[src/rtl/soma_run_ctrl.sv]
// soma_run_ctrl: launches a run on a set of kernels and tracks it.
// The run ends when every selected kernel has finished, on a timeout, or on reset.
module soma_run_ctrl #(
    parameter int NUM_KERNELS = 2,
    parameter int CNT_W       = 64,
    parameter int TMO_W       = 32
) (
    input  logic                   clk,
    input  logic                   SoftReset,
    input  logic                   start,
    input  logic [NUM_KERNELS-1:0] kernel_mask,
    input  logic [TMO_W-1:0]       timeout_cycles,
    output logic [NUM_KERNELS-1:0] kernel_start,
    input  logic [NUM_KERNELS-1:0] kernel_finish,
    output logic                   finish,
    output logic                   busy,
    output logic                   timed_out,
    output logic [NUM_KERNELS-1:0] done_vec,
    output logic [CNT_W-1:0]       run_cycles,
    output logic [31:0]            run_count
);

    localparam int MW = (CNT_W > TMO_W) ? CNT_W : TMO_W;

    typedef enum logic [1:0] {
        IDLE,
        LAUNCH,
        RUN,
        DONE
    } stateT;

    stateT                  state;
    stateT                  nextState;
    logic                   startQ;
    logic                   startEdge;
    logic [NUM_KERNELS-1:0] maskQ;
    logic [TMO_W-1:0]       tmoQ;
    logic [NUM_KERNELS-1:0] finSeen;
    logic                   allDone;
    logic                   tmoHit;
    logic [MW-1:0]          cyclesExt;
    logic [MW-1:0]          tmoExt;

    assign startEdge = start & ~startQ;
    assign finSeen   = done_vec | (kernel_finish & maskQ);
    assign allDone   = (finSeen == maskQ);
    assign cyclesExt = MW'(run_cycles);
    assign tmoExt    = MW'(tmoQ);
    assign tmoHit    = (tmoQ != '0) && (cyclesExt >= tmoExt);

    // State register; reset aborts any run immediately
    always_ff @(posedge clk or posedge SoftReset) begin
        if (SoftReset) begin
            state <= IDLE;
        end else begin
            state <= nextState;
        end
    end

    // Next-state: launch on a fresh edge, finish on completion or timeout
    always_comb begin
        nextState = state;
        unique case (state)
            IDLE:    if (startEdge) nextState = LAUNCH;
            LAUNCH:  nextState = RUN;
            RUN:     if (allDone || tmoHit) nextState = DONE;
            DONE:    nextState = IDLE;
            default: nextState = IDLE;
        endcase
    end

    // Outputs decoded from the current state only
    always_comb begin
        kernel_start = '0;
        finish       = 1'b0;
        busy         = (state != IDLE);
        if (state == LAUNCH) kernel_start = maskQ;
        if (state == DONE)   finish       = 1'b1;
    end

    // Run bookkeeping: launch capture, cycle count, finish flags, run tally
    always_ff @(posedge clk or posedge SoftReset) begin
        if (SoftReset) begin
            startQ     <= 1'b1;
            maskQ      <= '0;
            tmoQ       <= '0;
            done_vec   <= '0;
            run_cycles <= '0;
            timed_out  <= 1'b0;
            run_count  <= '0;
        end else begin
            startQ <= start;
            unique case (state)
                IDLE: begin
                    if (startEdge) begin
                        maskQ      <= kernel_mask;
                        tmoQ       <= timeout_cycles;
                        done_vec   <= '0;
                        run_cycles <= '0;
                        timed_out  <= 1'b0;
                    end
                end
                LAUNCH: begin
                    if (!(&run_cycles)) run_cycles <= run_cycles + CNT_W'(1);
                end
                RUN: begin
                    if (!(&run_cycles)) run_cycles <= run_cycles + CNT_W'(1);
                    done_vec <= finSeen;
                    if (!allDone && tmoHit) timed_out <= 1'b1;
                end
                DONE: begin
                    run_count <= run_count + 32'd1;
                end
                default: ;
            endcase
        end
    end

endmodule

[config.mk]
export PLATFORM = asap7
export DESIGN_NAME = soma_run_ctrl
export DESIGN_NICKNAME = d
export VERILOG_FILES = /design/src/rtl/soma_run_ctrl.sv
export SDC_FILE = /design/constraint.sdc
export NUM_CORES = 1
export LEC_CHECK = 0
export BUFFER_PORTS_ARGS = -buffer_cell BUFx2_ASAP7_75t_R
export CAP_MARGIN = 5
export CORE_UTILIZATION = 58
export CORNER = TC
export CTS_CLUSTER_DIAMETER = 5
export DETAILED_ROUTE_END_ITERATION = 16
export PLACE_DENSITY = 0.93
export SLEW_MARGIN = 20
export SYNTH_ARGS = -nofsm -noshare
export SYNTH_HDL_FRONTEND = slang
export SYNTH_SLANG_ARGS = --single-unit
[constraint.sdc]
# times in ps, capacitances in fF
create_clock -name clk -period 705 [get_ports clk]
set_input_delay 105.75 -clock clk [delete_from_list [all_inputs] [get_ports clk]]
set_output_delay 105.75 -clock clk [all_outputs]
set_load 3 [all_outputs]
# == After elaboration in Yosys (flattened, before gate mapping) ==
# Index checks and enable logic that the tools add are counted.
# word_totals
regBits,136
in_bits,39
out_inout_bits,103
wordCells,52
# op_classes
add_sub_neg,2
magnitude_cmp,1
eq_ne,8
n_mux,13
bitwise_logic,4
reduce_logical,16
# ops
op,n
$mux 64,2
$pmux 64 s2,1
$add 64x1->64 const B,1
$ge 64x32->1,1
$reduce_and 64->1,1
$add 32x1->32 const B,1
$reduce_bool 32->1,1
$mux 2,4
$ne 2x2->1 const B,4
$pmux 2 s4,1
$reduce_and 2->1,3
$reduce_and 3->1,2
$reduce_bool 2->1,3
$eq 2x2->1 const B,2
$pmux 2 s2,1
$mux 1,3
$and 2x2->2,1
$eq 2x1->1 const B,1
$eq 2x2->1,1
$logic_and 1x1->1,2
$logic_not 2->1,1
$or 2x2->2,1
$pmux 1 s2,1
$reduce_or 2->1,1
other kinds (4),4

# == Logic depth before layout (Yosys ltp) ==
# Gate-level depths: netlist of run 1.
# depth
word_depth,7
depth_mapped,12

# == Worst setup path before layout of run 1 ==
# OpenSTA, ideal clock, no wires.
# synth_path
path_type,reg2reg
start,reg state[0]
end,reg run_count[31]
setup_ps,27.8
t_arrival_ps,482.2
required_time_ps,677.2
setup_slack_ps,195.0
path_stages_with_launch,10
path_buffers,1
path_cell_list,DFFASRHQNx1 -> BUFx3 -> OR5x1 -> OR5x1 -> OR5x1 -> OR4x1 -> OR4x1 -> OR5x1 -> OR3x1 -> XNOR2x1
# synth_between
elab_chain_cells,1
# synth_rtl
item,line,text
"start, declared",32,stateT state;
"start signal, assigned",56,state <= nextState;
$eq 2x2->1,93,unique case (state)
"end signal, assigned",112,run_count <= run_count + 32'd1;
"end, declared",20,output logic [31:0] run_count
# Every way passes these cells.
# A chain may end at the register's enable or synchronous reset.

# == Worst setup path in the final report of run 1 ==
# layout_path
start,reg run_cycles[1]
end,reg run_cycles[53]
# layout_between
elab_chain_cells,3
elab_cells_between_ends,6
# layout_rtl
item,line,text
"start, declared",19,"output logic [CNT_W-1:0] run_cycles,"
"start signal, assigned",104,if (!(&run_cycles)) run_cycles <= run_cycles + CNT_W'(1);
"start signal, assigned",107,if (!(&run_cycles)) run_cycles <= run_cycles + CNT_W'(1);
$add 64x1->64 / $reduce_and 64->1 (equally long branches),"104, 107",
$mux 64 / $ne 2x2->1 (equally long branches),n/a,
$pmux 64 s2 / $reduce_and 3->1 (equally long branches),n/a,
# Parallel ways exist; a longest one is shown, timed or not. The select of a mux whose other input is x is not followed.

==> results_dict.tcl, run 1 <==
set metrics [dict create \
    routedWlPerCell_um 2.04 \
    clock_path_buffers 2 \
    post-place-ws_ps 113 \
    ctsRootBufferMaster "BUFx4" \
    final_core_util 0.697 \
    relSlewSlack 0.440 \
    synth_area_leader_cell "DFFASRHQNx1" \
    grt_pass1_wl_um 3930 \
    hold_viol 0 \
    seqPwrFrac 0.310 \
    crit_fanout 34 \
    max_freq_mhz 1650 \
    placed_cell_area_um2 133 \
    die_w_um 16.1 \
    worstPathArrival_ps 670 \
    p_sw_uw 397 \
    wl_m4_um 344 \
    p_int_uw 540 \
    fin_crit_ps 606 \
    initial_core_util 0.586 \
    run_status "finished, final reports clean" \
    timing.rr.start "run_cycles[1]$_DFFE_PP0P_" \
    vias 8864 \
    netlist_area_um2 116 \
    worst_hold_path.num_cells 1 \
    power-per-cell-area_nw_per_um2 6790 \
    crit_path_end_kind "flip-flop" \
    power_switching_share 0.424 \
    clk_latency_ps 85 \
    first_iter_violations 262 \
    ys_seq_area_frac 0.444 \
    finalWeightedCongestion 0.574 \
    ys_seq_elements 136 \
    hold_path_end "startQ$_DFF_PP1_" \
    ant_nets 0 \
    r2r_slack_ps 99 \
    n_antenna_cell 0 \
    setup_viol 0 \
    p_clk_frac 0.230 \
    peakVddDrop_uv 3130 \
    synth.area.top_cells "DFFASRHQNx1 44%, OA21x2 7.1%, XNOR2x2 4.7%, INVx1 4.6%, OAI21x1 4.0%" \
    timing.rr.end "run_cycles[53]$_DFFE_PP0P_" \
    wl_m2_um 759 \
    yosysTopAreaCellShare 0.444 \
    ios 142 \
    stdcell_area_um2 138 \
    cts_buffers 17 \
    gr-total-overflow 0 \
    rows 52 \
    worstMarginPinSlew_ps 179 \
    yosysWarnings 1 \
    placed_cells 1168 \
    viasPerCell 7.38 \
    hp-class "input pin to flip-flop" \
    htree_levels 4 \
    grt_start_max_net_pins 84 \
    syn_to_final_growth_pct 18.9 \
    gr-usage-all-layers 0.114 \
    layout.nets 1123 \
    setup_ws_ps 99.1 \
    drive_above_1_share 0.345 \
    pwr-share-comb 0.460 \
    fin_skew_ps 6.23 \
    dp_hpwl_um 1830 \
    clk_pin_slew_ps 15 \
    grt_pass1_vias 8077 \
    final_cell_count_no_fill 1201 \
    rsz0062_at_grt "false" \
    drc 0 \
    post_cts_resize_count 0 \
    maxCapViolCount 0 \
    die_y_um 16.1 \
    cts_hold_buffers 0 \
    post-route-period-util 0.859 \
    path_class "flip-flop to flip-flop" \
    dr.pass1.iters 4 \
    clkSinkCount 136 \
    postCtsSetupBuffers 0 \
    fin_tns_setup_ps 0 \
    synthesis.instances 825 \
    synth-main-ff-cell "DFFASRHQNx1" \
    min-delay-start "start" \
    startpoint_type "flip-flop" \
    wl_m3_um 1270 \
    synth.distinct_cells 36 \
    synthArstFlopShare 1.00 \
    io_buffer_count 141 \
    dieArea_um2 261 \
    worstPathRequired_ps 769 \
    core_um2 198 \
    final_max_slew_viol_count 0 \
    drt-total-wl_um 2450 \
    avgSynthCellArea_um2 0.141 \
    cts_tree "built" \
    cellLeakagePower_uw 0.107 \
    r2r_cells 8 \
]
## per-stage QoR
step / hold WS [ps] / total power (uW)
after floorplan: 56.4 / 664
after global placement: 58.3 / 711
after detailed placement: 60.1 / 718
after CTS: 24.1 / 932
after global routing: 21.3 / 965
final: 26.0 / 937
## routing by layer
metal,GRT usage,vias to the layer above,share of wire
M1,-,3213,-
M4,0.0374,105,0.14
M3,0.241,748,0.52
M5,0.0274,0,0.031
M2,0.253,4798,0.31
M7,0,-,0
M6,0,0,0
## critical path, cell delays in order (launching register included)
cell and delay (ps):
DFFASRHQNx1 80, OR4x1 65, OR4x1 69, OR4x1 73, OR4x1 66, OAI21x1 63, AND2x2 98, AO21x1 37
AO32x1 27
## how the worst max path moves through the flow
stage | from | to | slack, ps | cells after the start
after floorplan | SoftReset | startQ$_DFF_PP1_ | 82 | 1
after global placement | run_cycles[1]$_DFFE_PP0P_ | run_cycles[53]$_DFFE_PP0P_ | 120 | 8
after detailed placement | run_cycles[1]$_DFFE_PP0P_ | run_cycles[53]$_DFFE_PP0P_ | 113 | 8
after CTS | run_cycles[1]$_DFFE_PP0P_ | run_cycles[53]$_DFFE_PP0P_ | 108 | 8
after global routing | run_cycles[1]$_DFFE_PP0P_ | run_cycles[53]$_DFFE_PP0P_ | 84 | 8
final | run_cycles[1]$_DFFE_PP0P_ | run_cycles[53]$_DFFE_PP0P_ | 99 | 8
## area by class of cell
type	instances	area, um^2
tap	104	3.03
multi-input combinational	524	56.0
tie	136	5.95
clock buffer	19	3.65
fill	943	59.9
inverter	123	5.42
timing repair buffer	146	11.1
sequential	136	51.6
clock inverter	13	1.18
## power by group through the flow
stage	clock (uW)	combinational, uW	sequential (uW)
6_report	215	431	290
5_1_grt	224	447	294
4_1_cts	216	426	289
3_5_place_dp	0	425	293
3_3_place_gp	0	419	292
2_1_floorplan	0	388	276
## flip-flops by register name, summed over array words and instances, names as in the netlist
signal,flops
state,2
startQ,1
tmoQ,32
run_count,32
maskQ,2
done_vec,2
timed_out,1
run_cycles,64
## cells in the final DEF (no fill, tap or decap), drive strengths merged, types with 2 or more instances in the layout
cell         n
BUF        165
DFFASRHQN  136
TIEHI      136
INV        136
OA21        81
OR3         53
OAI21       40
AO21        40
OR4         38
NAND2       37
OR2         35
XNOR2       35
AND2        24
AOI21       21
NOR2        17
AND4        17
OR5         13
XOR2        13
AND3        10
AO22        10
AND5         9
AOI22        5
OA211        4
AO32         4
MAJ          3
AO221        3
AO222        2
NOR3         2
NAND3        2
OAI22        2
## cell usage after synthesis (17+ instances only)
cell         number
OR4x1            38
XNOR2x2          34
OA21x2           81
AND4x1           17
NAND2x1          37
OR2x2            35
OAI21x1          40
OR3x1            53
AO21x1           40
DFFASRHQNx1     136
INVx1           123
AND2x2           24
NOR2x1           17
AOI21x1          21
BUFx2            40
## cell families after synthesis
logic type / share of synthesized area
simple gates: 0.209
buf+inv: 0.0723
compound gates: 0.204
fa+ha+maj: 0.00339
xor+xnor: 0.0665
flops: 0.444
other cells: 0.000377
Power figures use the tool's default switching activity.
==> inputs of run 2 (changes only) <==
--- a/config.mk
+++ b/config.mk
@@ -7,11 +7,14 @@
 export LEC_CHECK = 0
 export BUFFER_PORTS_ARGS = -buffer_cell BUFx2_ASAP7_75t_R
 export CAP_MARGIN = 5
-export CORE_UTILIZATION = 58
+export CELL_PAD_IN_SITES_DETAIL_PLACEMENT = 0
+export CELL_PAD_IN_SITES_GLOBAL_PLACEMENT = 1
+export CORE_UTILIZATION = 46
 export CORNER = TC
 export CTS_CLUSTER_DIAMETER = 5
 export DETAILED_ROUTE_END_ITERATION = 16
-export PLACE_DENSITY = 0.93
+export PLACE_DENSITY = 0.92
+export RECOVER_POWER = 50
 export SLEW_MARGIN = 20
 export SYNTH_ARGS = -nofsm -noshare
 export SYNTH_HDL_FRONTEND = slang
==> results_dict.tcl, run 2 (same netlist as run 1, synthesis figures left out) <==
set metrics [dict create \
    layout.nets 1122 \
    cts_hold_buffers 0 \
    timing.rr.start "run_cycles[1]$_DFFE_PP0P_" \
    power_uw 954 \
    crit_path_end_kind "flip-flop" \
    peakVddDrop_uv 4420 \
    cp_common_cell "OR4x1" \
    post_cts_resize_count 0 \
    fin_tns_setup_ps 0 \
    viasPerCell 7.13 \
    cts_tree "built" \
    fin_crit_ps 574 \
    die_w_um 17.9 \
    crit_cells 9 \
    crit_end "run_cycles[34]$_DFFE_PP0P_" \
    p_int_uw 546 \
    clock_path_buffers 2 \
    cp-startpoint "run_cycles[1]$_DFFE_PP0P_" \
    io_buffer_count 141 \
    core_um2 248 \
    fin_skew_ps 6.31 \
    rsz0062_at_grt "false" \
    seqPwrFrac 0.303 \
    drive_above_1_share 0.344 \
    maxCapViolCount 0 \
    reg.largest.list "run_cycles: 64 flops, run_count: 32 flops, tmoQ: 32 flops" \
    final_cell_mix "144 x BUFx2, 136 x DFFASRHQNx1, 136 x TIEHIx1" \
    critical-path-slowest-cell "BUFx3" \
    largest_register_ff_count 64 \
    path_cells "OR4x1 -> OR4x1 -> OR4x1 -> OR4x1 -> OAI21x1 -> BUFx3 -> OR2x2 -> NOR2x1 -> OA21x2" \
    fin_hold_ws_ps 24.4 \
    vias 8644 \
    pwr-share-comb 0.448 \
    max_freq_mhz 1740 \
    syn_to_final_growth_pct 20.2 \
    first_iter_violations 159 \
    relSlewSlack -0.392 \
    power-per-cell-area_nw_per_um2 6840 \
    grt_start_max_net_pins 58 \
    clk_pin_slew_ps 17 \
    initial_core_util 0.468 \
    cellLeakagePower_uw 0.107 \
    setup_viol 0 \
    final_common_cell "BUFx2" \
    run_status "finished, violations left" \
    grt_pass1_vias 8003 \
    worst_hold_path.num_cells 1 \
    path_class "flip-flop to flip-flop" \
    p_sw_uw 408 \
    hold_viol 0 \
    drt-total-wl_um 2510 \
    cts_buffers 17 \
    power_switching_share 0.427 \
    cp_slowest_stage_delay_ps 80 \
    rows 58 \
    largest_register "run_cycles" \
    dieArea_um2 320 \
    gr-total-overflow 0 \
    clkSinkCount 136 \
    final_max_slew_viol_count 50 \
    n_antenna_cell 0 \
    startpoint_type "flip-flop" \
    die_y_um 17.9 \
    timing.rr.end "run_cycles[34]$_DFFE_PP0P_" \
    postCtsSetupBuffers 0 \
    r2r_slack_ps 131 \
    worstMarginPinSlew_ps 445 \
    ant_nets 0 \
    routedWlPerCell_um 2.07 \
    ctsRootBufferMaster "BUFx4" \
    post-route-period-util 0.814 \
    grt_pass1_wl_um 3980 \
    finalWeightedCongestion 0.574 \
    worstPathArrival_ps 650 \
    gr-usage-all-layers 0.0942 \
    ios 142 \
    cpLargestDelayFamily "simple AND/OR/NAND/NOR gates" \
    dp_hpwl_um 1870 \
    htree_levels 4 \
    crit_fanout 52 \
    path_buf_inv 1 \
    drc 0 \
    clk_latency_ps 86 \
    r2r_cells 9 \
    hp-class "input pin to flip-flop" \
    final_core_util 0.563 \
    worstPathRequired_ps 782 \
    p_clk_frac 0.249 \
    dr.pass1.iters 4 \
    violations "slew limit" \
]
run 2: worst min path at each step:
stage,startpoint,to,slack [ps]
after global routing,start,startQ$_DFF_PP1_,19
final,start,startQ$_DFF_PP1_,24
after floorplan,timed_out$_DFFE_PP0P_,timed_out$_DFFE_PP0P_,56
after detailed placement,timed_out$_DFFE_PP0P_,timed_out$_DFFE_PP0P_,60
after global placement,timed_out$_DFFE_PP0P_,timed_out$_DFFE_PP0P_,59
after CTS,start,startQ$_DFF_PP1_,23
run 2: power groups by stage:
stage / Sequential [uW] / Clock (uW) / Combinational [uW]
after CTS: 289 / 240 / 426
after detailed placement: 293 / 0 / 425
after floorplan: 276 / 0 / 388
after global routing: 293 / 247 / 445
after global placement: 292 / 0 / 422
final: 289 / 238 / 427
run 2: final cells by class:
type	instances	area (um^2)
Clock buffer	19	3.78
Clock inverter	13	2.81
Fill cell	1353	108
Inverter	123	5.38
Multi-Input combinational cell	524	56.0
Sequential cell	136	51.6
Tap cell	116	3.38
Tie cell	136	5.95
Timing Repair Buffer	145	10.6
run 2: through the flow:
stage	cell area, um^2	instances	worst slack [ps]
after floorplan	122	960	81.7
after detailed placement	133	1180	145
after global routing	139	1212	115
final	139	1212	131
after CTS	140	1212	138
after global placement	133	1180	151
run 2: layer usage:
layer | wire length [um] | global-route usage | vias to the layer above | share of wire
M6 | 0 | 0 | 0 | 0
M3 | 1260 | 0.194 | 527 | 0.50
M4 | 267 | 0.0320 | 103 | 0.11
M7 | 0 | 0 | - | 0
M5 | 79 | 0.0235 | 0 | 0.031
M1 | - | - | 3212 | -
M2 | 900 | 0.211 | 4802 | 0.36
==> inputs of run 3 (changes only) <==
==> constraint.sdc (replaced) <==
# times in ps, capacitances in fF
create_clock -name clk -period 560 [get_ports clk]
set_input_delay 84 -clock clk [delete_from_list [all_inputs] [get_ports clk]]
set_output_delay 84 -clock clk [all_outputs]
set_load 3 [all_outputs]
==> results_dict.tcl, run 3 (same netlist as run 1, synthesis figures left out) <==
set metrics [dict create \
    path_class "flip-flop to flip-flop" \
    power_uw 1200 \
    largest_register_ff_count 64 \
    cts_buffers 17 \
    reg.largest.list "run_cycles: 64 flops, run_count: 32 flops, tmoQ: 32 flops" \
    ant_nets 0 \
    n_antenna_cell 0 \
    final_max_slew_viol_count 0 \
    rsz0062_at_grt "false" \
    grt_start_max_net_pins 99 \
    startpoint_type "flip-flop" \
    crit_path_end_kind "flip-flop" \
    fin_tns_setup_ps 0 \
    fin_hold_ws_ps 16.9 \
    placed_cells 1190 \
    r2r_slack_ps 18 \
    setup_ws_ps 17.7 \
    dieArea_um2 320 \
    worstPathRequired_ps 623 \
    cts_tree "built" \
    dr.pass1.iters 4 \
    hold_path_end "tmoQ[26]$_DFFE_PP0P_" \
    maxCapViolCount 0 \
    max_freq_mhz 1840 \
    worstMarginPinSlew_ps 216 \
    drt-total-wl_um 2540 \
    clock_path_buffers 2 \
    rows 58 \
    clk_pin_slew_ps 18 \
    ios 142 \
    first_iter_violations 236 \
    final_cell_mix "148 x BUFx2, 136 x DFFASRHQNx1, 136 x TIEHIx1" \
    power-per-cell-area_nw_per_um2 8520 \
    hp-class "input pin to flip-flop" \
    drc 0 \
    final_common_cell "BUFx2" \
    dp_hpwl_um 1870 \
    layout.nets 1136 \
    core_um2 248 \
    gr-total-overflow 0 \
    cellLeakagePower_uw 0.108 \
    hold_viol 0 \
    peakVddDrop_uv 4130 \
    post-route-period-util 0.968 \
    syn_to_final_growth_pct 21.0 \
    timing.rr.end "run_cycles[40]$_DFFE_PP0P_" \
    htree_levels 4 \
    worst_hold_path.num_cells 2 \
    post_cts_resize_count 0 \
    setup_viol 0 \
    crit_fanout 53 \
    run_status "finished, final reports clean" \
    relSlewSlack 0.326 \
    timing.rr.start "run_cycles[25]$_DFFE_PP0P_" \
    post-place-ws_ps 28.7 \
    final_cell_count_no_fill 1226 \
    clk_latency_ps 90 \
    min-delay-start "timeout_cycles[26]" \
    die_w_um 17.9 \
    ctsRootBufferMaster "BUFx4" \
    drive_above_1_share 0.352 \
    finalWeightedCongestion 0.559 \
    io_buffer_count 141 \
    worstPathArrival_ps 605 \
    initial_core_util 0.468 \
    grt_pass1_wl_um 4000 \
    vias 8817 \
    gr-usage-all-layers 0.0953 \
    routedWlPerCell_um 2.07 \
    grt_pass1_vias 8076 \
    die_y_um 17.9 \
    r2r_cells 9 \
    clkSinkCount 136 \
    largest_register "run_cycles" \
    fin_skew_ps 11.1 \
    viasPerCell 7.19 \
    fin_crit_ps 542 \
]
[run 3: timing repair]
item	CTS	global route
endpoints found under the hold margin	1	7
hold buffers	1	1
setup buffers	0	0
[run 3: where the power goes]
part / internal [uW] / total, uW / leakage [uW] / switching (uW)
sequential: 286 / 358 / 0.0212 / 72.0
combinational: 251 / 554 / 0.0802 / 303
clock: 142 / 283 / 0.00707 / 141
total: 680 / 1200 / 0.108 / 516
[run 3: worst max path at each step]
stage               slack, ps                         end                  startpoint  depth (start not counted)
floorplan                  50   run_count[31]$_DFFE_PP0P_        state[0]$_DFFE_PP0P_                          9
global placement           38  run_cycles[29]$_DFFE_PP0P_  run_cycles[25]$_DFFE_PP0P_                          9
detailed placement         29  run_cycles[39]$_DFFE_PP0P_  run_cycles[25]$_DFFE_PP0P_                          9
CTS                        26  run_cycles[40]$_DFFE_PP0P_  run_cycles[25]$_DFFE_PP0P_                          9
global route                8  run_cycles[40]$_DFFE_PP0P_  run_cycles[25]$_DFFE_PP0P_                          9
finish                     18  run_cycles[40]$_DFFE_PP0P_  run_cycles[25]$_DFFE_PP0P_                          9
[run 3: cell type report]
cell class	instances	area [um^2]
fillers	1353	107
multi-input cells	524	56.0
flip-flops and latches	136	51.6
repair buffers	159	11.9
tie cells	136	5.95
inverters	123	5.38
well taps	116	3.38
clock buffers	17	3.37
clock inverters	15	2.87
[run 3: through the flow]
stage	utilization	area [um^2]
floorplan	-	122
global placement	0.541	134
detailed placement	0.541	134
CTS	0.566	140
global route	0.567	140
finish	0.567	140
[run 3: routing by layer]
metal	routed length, um	GRT usage
M2	926	0.220
M3	1280	0.195
M4	259	0.0282
M5	74	0.0245
M6	0	0
M7	0	0
[run 3: worst max-delay path, stage by stage (launching register included)]
cell         delay (ps)
DFFASRHQNx1          85
OR5x1                68
OR5x1                53
OR4x1                44
OR4x1                57
OAI21x1              25
BUFx6f               52
NAND2x1              69
OA21x2               43
OAI22x1              14
